## src/rtl/gelato_ifetch_if.sv

```systemverilog
// gelato_fetchskd_ifetch_if: fetch-scheduler -> ifetch PC channel carrying one {pc, warp, split} tuple per handshake.
interface gelato_fetchskd_ifetch_if #(
    parameter int ADDR_WIDTH      = 32,
    parameter int WARP_NUM_WIDTH  = 5,
    parameter int SPLIT_NUM_WIDTH = 3
);
    logic                       inst_pc_valid;
    logic                       inst_pc_ready;
    logic [ADDR_WIDTH-1:0]      inst_pc_pc;
    logic [WARP_NUM_WIDTH-1:0]  inst_pc_warp_num;
    logic [SPLIT_NUM_WIDTH-1:0] inst_pc_split_table_num;
    modport master (
        output inst_pc_valid, inst_pc_pc, inst_pc_warp_num, inst_pc_split_table_num,
        input  inst_pc_ready
    );
    modport slave (
        input  inst_pc_valid, inst_pc_pc, inst_pc_warp_num, inst_pc_split_table_num,
        output inst_pc_ready
    );
endinterface

```

## src/rtl/gelato_ifetch.sv

```systemverilog
// gelato_ifetch: single-outstanding instruction fetch unit with per-warp flush.
// Define GELATO_IFETCH_PERF_EN to add the perf_fetch_cnt / perf_stall_cnt counters.
module gelato_ifetch #(
    parameter int ADDR_WIDTH      = 32,
    parameter int INST_WIDTH      = 32,
    parameter int WARP_NUM_WIDTH  = 5,
    parameter int SPLIT_NUM_WIDTH = 3
) (
    input  logic                       clk,
    input  logic                       rst,
    input  logic                       rdy,
    gelato_fetchskd_ifetch_if.slave    pc_if,
    output logic                       icache_req_valid,
    input  logic                       icache_req_ready,
    output logic [ADDR_WIDTH-1:0]      icache_req_addr,
    input  logic                       icache_rsp_valid,
    input  logic [INST_WIDTH-1:0]      icache_rsp_data,
    input  logic                       flush_valid,
    input  logic [WARP_NUM_WIDTH-1:0]  flush_warp_num,
    output logic                       inst_valid,
    input  logic                       inst_ready,
    output logic [INST_WIDTH-1:0]      inst_data,
    output logic [ADDR_WIDTH-1:0]      inst_pc,
    output logic [WARP_NUM_WIDTH-1:0]  inst_warp_num,
    output logic [SPLIT_NUM_WIDTH-1:0] inst_split_table_num,
    output logic                       inst_misaligned
`ifdef GELATO_IFETCH_PERF_EN
    ,
    output logic [31:0]                perf_fetch_cnt,
    output logic [31:0]                perf_stall_cnt
`endif
);
    typedef enum logic [2:0] {IDLE, REQ, WAIT, OUT, DRAIN} state_e;
    state_e                     state_q, state_d;
    logic [ADDR_WIDTH-1:0]      pc_q, pc_d;
    logic [WARP_NUM_WIDTH-1:0]  warp_q, warp_d;
    logic [SPLIT_NUM_WIDTH-1:0] split_q, split_d;
    logic [INST_WIDTH-1:0]      data_q, data_d;
    logic                       flush_hit;
    assign flush_hit = rdy && flush_valid && flush_warp_num == warp_q;
    always_comb begin
        state_d = state_q;
        pc_d    = pc_q;
        warp_d  = warp_q;
        split_d = split_q;
        data_d  = data_q;
        if (rdy) begin
            case (state_q)
                IDLE: if (pc_if.inst_pc_valid) begin
                    pc_d    = pc_if.inst_pc_pc;
                    warp_d  = pc_if.inst_pc_warp_num;
                    split_d = pc_if.inst_pc_split_table_num;
                    state_d = REQ;
                end
                // a flushed request that was already accepted must still have its response drained
                REQ: state_d = flush_hit ? (icache_req_ready ? DRAIN : IDLE) : (icache_req_ready ? WAIT : REQ);
                WAIT: begin
                    data_d  = (icache_rsp_valid && !flush_hit) ? icache_rsp_data : data_q;
                    state_d = icache_rsp_valid ? (flush_hit ? IDLE : OUT) : (flush_hit ? DRAIN : WAIT);
                end
                OUT: state_d = (flush_hit || inst_ready) ? IDLE : OUT;
                DRAIN: state_d = icache_rsp_valid ? IDLE : DRAIN;
                default: state_d = IDLE;
            endcase
        end
    end
    always_ff @(posedge clk) begin
        if (rst) begin
            state_q <= IDLE;
            pc_q    <= '0;
            warp_q  <= '0;
            split_q <= '0;
            data_q  <= '0;
        end else begin
            state_q <= state_d;
            pc_q    <= pc_d;
            warp_q  <= warp_d;
            split_q <= split_d;
            data_q  <= data_d;
        end
    end
    assign pc_if.inst_pc_ready   = state_q == IDLE;
    assign icache_req_valid      = state_q == REQ;
    assign icache_req_addr       = {pc_q[ADDR_WIDTH-1:2], 2'b00};
    assign inst_valid            = state_q == OUT;
    assign inst_data             = data_q;
    assign inst_pc               = pc_q;
    assign inst_warp_num         = warp_q;
    assign inst_split_table_num  = split_q;
    assign inst_misaligned       = |pc_q[1:0];
`ifdef GELATO_IFETCH_PERF_EN
    logic [31:0] fetch_cnt_q, fetch_cnt_d, stall_cnt_q, stall_cnt_d;
    // a flushed instruction is dropped, so it does not count as fetched
    always_comb begin
        fetch_cnt_d = fetch_cnt_q + 32'(rdy && state_q == OUT && inst_ready && !flush_hit);
        stall_cnt_d = stall_cnt_q + 32'(rdy && state_q inside {REQ, WAIT, DRAIN});
    end
    always_ff @(posedge clk) begin
        if (rst) begin
            fetch_cnt_q <= '0;
            stall_cnt_q <= '0;
        end else begin
            fetch_cnt_q <= fetch_cnt_d;
            stall_cnt_q <= stall_cnt_d;
        end
    end
    assign perf_fetch_cnt = fetch_cnt_q;
    assign perf_stall_cnt = stall_cnt_q;
`endif
endmodule

```

## src/flat_wrapper.sv

```systemverilog
// flat-port wrapper written by rule: the top's interface ports become plain ports
module gelato_ifetch_flat 
#(
    parameter int ADDR_WIDTH      = 32,
    parameter int INST_WIDTH      = 32,
    parameter int WARP_NUM_WIDTH  = 5,
    parameter int SPLIT_NUM_WIDTH = 3
)
  (clk, rst, rdy, icache_req_valid, icache_req_ready, icache_req_addr, icache_rsp_valid, icache_rsp_data, flush_valid, flush_warp_num, inst_valid, inst_ready, inst_data, inst_pc, inst_warp_num, inst_split_table_num, inst_misaligned, pc_if_inst_pc_valid, pc_if_inst_pc_pc, pc_if_inst_pc_warp_num, pc_if_inst_pc_split_table_num, pc_if_inst_pc_ready);
  gelato_fetchskd_ifetch_if #(.ADDR_WIDTH(ADDR_WIDTH), .WARP_NUM_WIDTH(WARP_NUM_WIDTH), .SPLIT_NUM_WIDTH(SPLIT_NUM_WIDTH)) pc_if_i ();
  input  logic clk;
  input  logic rst;
  input  logic rdy;
  output logic icache_req_valid;
  input  logic icache_req_ready;
  output logic [ADDR_WIDTH-1:0] icache_req_addr;
  input  logic icache_rsp_valid;
  input  logic [INST_WIDTH-1:0] icache_rsp_data;
  input  logic flush_valid;
  input  logic [WARP_NUM_WIDTH-1:0] flush_warp_num;
  output logic inst_valid;
  input  logic inst_ready;
  output logic [INST_WIDTH-1:0] inst_data;
  output logic [ADDR_WIDTH-1:0] inst_pc;
  output logic [WARP_NUM_WIDTH-1:0] inst_warp_num;
  output logic [SPLIT_NUM_WIDTH-1:0] inst_split_table_num;
  output logic inst_misaligned;
  input wire logic [$bits(pc_if_i.inst_pc_valid)-1:0] pc_if_inst_pc_valid;
  input wire logic [$bits(pc_if_i.inst_pc_pc)-1:0] pc_if_inst_pc_pc;
  input wire logic [$bits(pc_if_i.inst_pc_warp_num)-1:0] pc_if_inst_pc_warp_num;
  input wire logic [$bits(pc_if_i.inst_pc_split_table_num)-1:0] pc_if_inst_pc_split_table_num;
  output wire logic [$bits(pc_if_i.inst_pc_ready)-1:0] pc_if_inst_pc_ready;
  assign pc_if_i.inst_pc_valid = pc_if_inst_pc_valid;
  assign pc_if_i.inst_pc_pc = pc_if_inst_pc_pc;
  assign pc_if_i.inst_pc_warp_num = pc_if_inst_pc_warp_num;
  assign pc_if_i.inst_pc_split_table_num = pc_if_inst_pc_split_table_num;
  assign pc_if_inst_pc_ready = pc_if_i.inst_pc_ready;
  gelato_ifetch #(.ADDR_WIDTH(ADDR_WIDTH), .INST_WIDTH(INST_WIDTH), .WARP_NUM_WIDTH(WARP_NUM_WIDTH), .SPLIT_NUM_WIDTH(SPLIT_NUM_WIDTH)) u_core (.clk(clk), .rst(rst), .rdy(rdy), .pc_if(pc_if_i), .icache_req_valid(icache_req_valid), .icache_req_ready(icache_req_ready), .icache_req_addr(icache_req_addr), .icache_rsp_valid(icache_rsp_valid), .icache_rsp_data(icache_rsp_data), .flush_valid(flush_valid), .flush_warp_num(flush_warp_num), .inst_valid(inst_valid), .inst_ready(inst_ready), .inst_data(inst_data), .inst_pc(inst_pc), .inst_warp_num(inst_warp_num), .inst_split_table_num(inst_split_table_num), .inst_misaligned(inst_misaligned));
endmodule
```

## config.mk

```make
export PLATFORM = asap7
export DESIGN_NAME = gelato_ifetch_flat
export DESIGN_NICKNAME = d
export VERILOG_FILES = /design/src/rtl/gelato_ifetch_if.sv /design/src/rtl/gelato_ifetch.sv /design/src/flat_wrapper.sv
export SDC_FILE = /design/constraint.sdc
export NUM_CORES = 1
export LEC_CHECK = 0
export BUFFER_PORTS_ARGS = -buffer_cell BUFx2_ASAP7_75t_R
export CORE_MARGIN = 2.5
export CORE_UTILIZATION = 40
export CORNER = BC
export CTS_BUF_LIST = BUFx4_ASAP7_75t_R
export DETAILED_ROUTE_END_ITERATION = 8
export PLACE_DENSITY_LB_ADDON = 0.05
export SYNTH_ARGS = -nofsm -noshare
export SYNTH_HDL_FRONTEND = slang
export SYNTH_SLANG_ARGS = --single-unit
export TNS_END_PERCENT = 20
```

## constraint.sdc

```tcl
# times in ps, capacitances in fF
create_clock -name clk -period 165 [get_ports clk]
set_input_delay 33 -clock clk [delete_from_list [all_inputs] [get_ports clk]]
set_output_delay 33 -clock clk [all_outputs]
set_load 2 [all_outputs]
```

==> tab_implementation.tex <==
\begin{tabular}{lr}
\hline
Metric & Value \\
\hline
\multicolumn{2}{l}{\textbf{Route}} \\
\quad Total M4 wirelength after detailed routing & 227 um \\
\quad Number of vias per cell & 6.094 \\
\quad Routed length on M3 & 523 um \\
\quad Total wire length after detailed routing & 1417 um \\
\quad Detailed-routing wirelength on M2 & 478 um \\
\quad Length of the first detailed-routing pass in iterations & 4 \\
\quad Routed wire per std cell & 2.173 um \\
\quad Remaining antenna violation count & 0 \\
\quad Starting DRC count in detailed routing & 126 \\
\quad Total via count in the routed design & 3,973 \\
\quad Drc violations & 0 \\
\multicolumn{2}{l}{\textbf{Floorplan}} \\
\quad Total Die Area & 258.2 um2 \\
\quad Boundary Pins & 193 \\
\quad Die height & 16.07 um \\
\quad Starting utilization of the core area & 41.19\% \\
\quad Row count & 40 \\
\quad Core ar. & 119.0 um2 \\
\quad Width of the chip & 16.07 um \\
\multicolumn{2}{l}{\textbf{Place}} \\
\quad Port buffer count & 190 \\
\quad Final HPWL from detailed placement & 1146 um \\
\quad DP Worst Slack & -26.67 ps \\
\quad Global placement routability congestion & 0.5478 \\
\multicolumn{2}{l}{\textbf{Cells and area}} \\
\quad Sequential Area & 21.87 um2 \\
\quad Layout-stage area growth over the synthesis result & 33.77\% \\
\quad Antenna diodes & 0 \\
\quad Core utilization of the finished layout & 55.10\% \\
\quad Net count, final & 657 \\
\quad Share of layout cells above drive strength 1 & 56.47\% \\
\quad Multi-input combinational cell area & 18.95 um2 \\
\quad Fillers & 710 \\
\multicolumn{2}{l}{\textbf{Synth}} \\
\quad Post-synthesis cell type count & 26 \\
\quad Main area contributors after synthesis & DFFHQNx1, OA211x2, NAND2x1 \\
\quad Total of flip-flops plus latches after synthesis & 75 \\
\quad Dominant cell type by area after synthesis & DFFHQNx1 \\
\quad Post-synthesis cell count & 396 \\
\quad Cell area after synthesis & 49.00 um2 \\
\quad Sequential element share of the synthesized area & 44.63\% \\
\quad Synthesized area divided by synthesized cell count & 0.1237 um2 \\
\quad Count of yosys warnings during synthesis & 1 \\
\quad Share of the synthesized area in the top cell type & 44.63\% \\
\multicolumn{2}{l}{\textbf{STA}} \\
\quad Final worst-path cycle share & 111.1\% \\
\quad Clock skew & 2.915 ps \\
\quad Final critical delay including setup and external delays & 183.4 ps \\
\quad Total setup violations reported at the end of the flow & 77 \\
\quad Number of endpoints with negative hold slack in the final report & 0 \\
\quad Max-slew violation count & 0 \\
\quad Maximum clock frequency & 5453 MHz \\
\quad Worst hold slack & 4.085 ps \\
\quad Least setup slack across all paths after layout & -18.37 ps \\
\quad Unrepaired setup endpoints after global routing & true \\
\quad Measured slew at the worst slew-check pin & 61.11 ps \\
\quad Tightest slew margin relative to the limit & 80.90\% \\
\multicolumn{2}{l}{\textbf{Critical path}} \\
\quad Launching element of the worst setup path & u\_core.inst\_warp\_num[3] \\
\quad CP Max Fanout & 17 \\
\quad Category of the worst setup path capture point & flip-flop \\
\quad Setup CP Type & reg2reg \\
\quad Reg-to-reg critical path endpoint & u\_core.inst\_data[11] \\
\quad Req. time, crit path & 210 ps \\
\quad R2r worst-path depth & 6 \\
\quad Critical path arrival & 228 ps \\
\quad Worst reg2reg setup slack & -18 ps \\
\quad Setup crit end & u\_core.inst\_data[11] \\
\quad R2r startpoint & u\_core.inst\_warp\_num[3] \\
\quad Sort of element at the start of the critical path & flip-flop \\
\multicolumn{2}{l}{\textbf{Global routing}} \\
\quad Maximum number of pins on one net before global-route repair & 40 \\
\quad Global Route Usage Sum & 6.436\% \\
\quad Vias in the first global route & 3,828 \\
\quad First-pass GRT wire length & 2092 um \\
\quad Global route total overflow & 0 \\
\multicolumn{2}{l}{\textbf{Clock tree}} \\
\quad Max Buffers Root-to-Sink & 2 \\
\quad TritonCTS clock tree & built \\
\quad Sinks on the clock net & 75 \\
\quad Worst skew pair latency & 46 ps \\
\quad Cell at the root of the clock tree & BUFx4 \\
\quad Max H-tree Level & 3 \\
\quad Worst-path clk slew & 17 ps \\
\quad Number of buffers added by the clock tree synthesis step & 9 \\
\multicolumn{2}{l}{\textbf{Hold path}} \\
\quad Hold Crit Class & in2reg \\
\multicolumn{2}{l}{\textbf{Outcome}} \\
\quad Outcome & finished with violations \\
\quad Violations in the final reports & setup timing \\
\multicolumn{2}{l}{\textbf{Power}} \\
\quad Total leakage power & 44.87 nW \\
\quad P per Cell Area & 21,550 nW/um2 \\
\quad Worst-case vdd ir drop & 11,000 uV \\
\multicolumn{2}{l}{\textbf{Run}} \\
\quad Max cap viols & 0 \\
\hline
\end{tabular}
==> where the power goes <==
group | internal [mW] | switching (mW)
logic | 0.168 | 0.140
clock network | 0.134 | 0.219
registers | 0.729 | 0.0228
==> state kept, by name, indices dropped and copies added (netlist names) <==
name,flops
u_core.state_q,3
u_core.inst_pc,32
u_core.inst_warp_num,5
u_core.inst_split_table_num,3
u_core.inst_data,32
==> timing repair <==
action	CTS	global route
hold buffers	0	0
pin swaps	1	3
hold endpoints to repair	0	0
resized for setup	14	6
setup buffers	3	0
gates cloned	0	0
setup endpoints to repair	78	82
==> critical path: stages (launching register included) <==
cell      delay, ps
DFFHQNx1         43
XNOR2x1          18
OR4x1            30
OA21x2           26
BUFx6f           21
AO21x1           17
OA211x2          25
==> synth_stat cells <==
master    number
NAND2x2        1
NAND2x1       44
INVx1         79
TIELOx1        1
NOR2x1         3
OAI21x1        1
BUFx2         46
OA211x2       74
AND3x1         4
AO32x1         1
BUFx3         10
DFFHQNx1      75
AO22x1         1
XNOR2x1        4
BUFx6f         4
OR4x1          1
AND4x1         1
AND4x2         1
AOI21x1        2
OR2x2          2
OA21x2         2
OR5x1          1
AO211x2        1
AND2x2         1
OR3x1          1
AO21x1        35
==> layout by cell type (no fill, tap or decap), types with 2 or more instances in the layout <==
| cell | Yosys | routed |
|---|---|---|
| AND3x1 | 4 | 3 |
| AO21x1 | 35 | 35 |
| AOI21x1 | 2 | 2 |
| BUFx10 | 0 | 2 |
| BUFx2 | 46 | 182 |
| BUFx3 | 10 | 30 |
| BUFx4 | 0 | 9 |
| BUFx6f | 4 | 10 |
| DFFHQNx1 | 75 | 75 |
| INVx1 | 79 | 75 |
| INVx2 | 0 | 6 |
| NAND2x1 | 44 | 44 |
| NOR2x1 | 3 | 3 |
| OA211x2 | 74 | 74 |
| OA21x2 | 2 | 2 |
| OR2x2 | 2 | 2 |
| TIELOx1 | 1 | 2 |
| XNOR2x1 | 4 | 4 |
==> final cells by class <==
type | instances | area share, %
sequential | 75 | 33.36
clock inverter | 2 | 0.1779
clock buffer | 9 | 1.401
tie | 2 | 0.1335
multi-input combinational | 181 | 28.91
tap | 80 | 3.559
inverter | 79 | 5.360
timing repair buffer | 224 | 27.09
==> stage by stage <==
step | TNS, ps | total power [mW] | instance area [um2] | instances
6_report | -707.8 | 1.413 | 65.55 | 652
3_5_place_dp | -1263 | 1.077 | 63.67 | 638
3_3_place_gp | -1238 | 1.075 | 63.67 | 638
4_1_cts | -700.0 | 1.424 | 65.46 | 652
5_1_grt | -1131 | 1.458 | 65.55 | 652
2_1_floorplan | -1444 | 0.9652 | 49.22 | 397
==> logic make-up (layout without fill, tap and decap cells) <==
group,Yosys count,after routing,synth area share (%)
flip-flops,75,75,44.63
other,1,2,0.08926
AND/OR/NAND/NOR,60,60,11.01
buffers and inverters,139,314,16.87
XOR/XNOR,4,4,1.428
AO/OA/AOI/OAI,117,117,25.97
==> how the worst min path moves through the flow <==
stage | start | end | slack [ps] | cells past startpoint
2_1_floorplan | rst | u_core.inst_data[2] | 40 | 2
3_3_place_gp | u_core.inst_data[2] | u_core.inst_data[2] | 50 | 2
3_5_place_dp | u_core.inst_data[2] | u_core.inst_data[2] | 50 | 2
4_1_cts | rst | u_core.inst_data[2] | 3 | 3
5_1_grt | rst | u_core.inst_data[2] | 1 | 3
6_report | rst | u_core.inst_data[2] | 4 | 3
==> layer usage <==
metal	up-vias	GRT usage [%]	part of all wire (%)
M1	1598	-	-
M2	1947	11.26	34
M3	288	9.916	37
M4	136	5.802	16
M5	4	5.599	13
M6	0	0	0
M7	-	0	0
No activity file was read; power rests on OpenSTA's default activity.
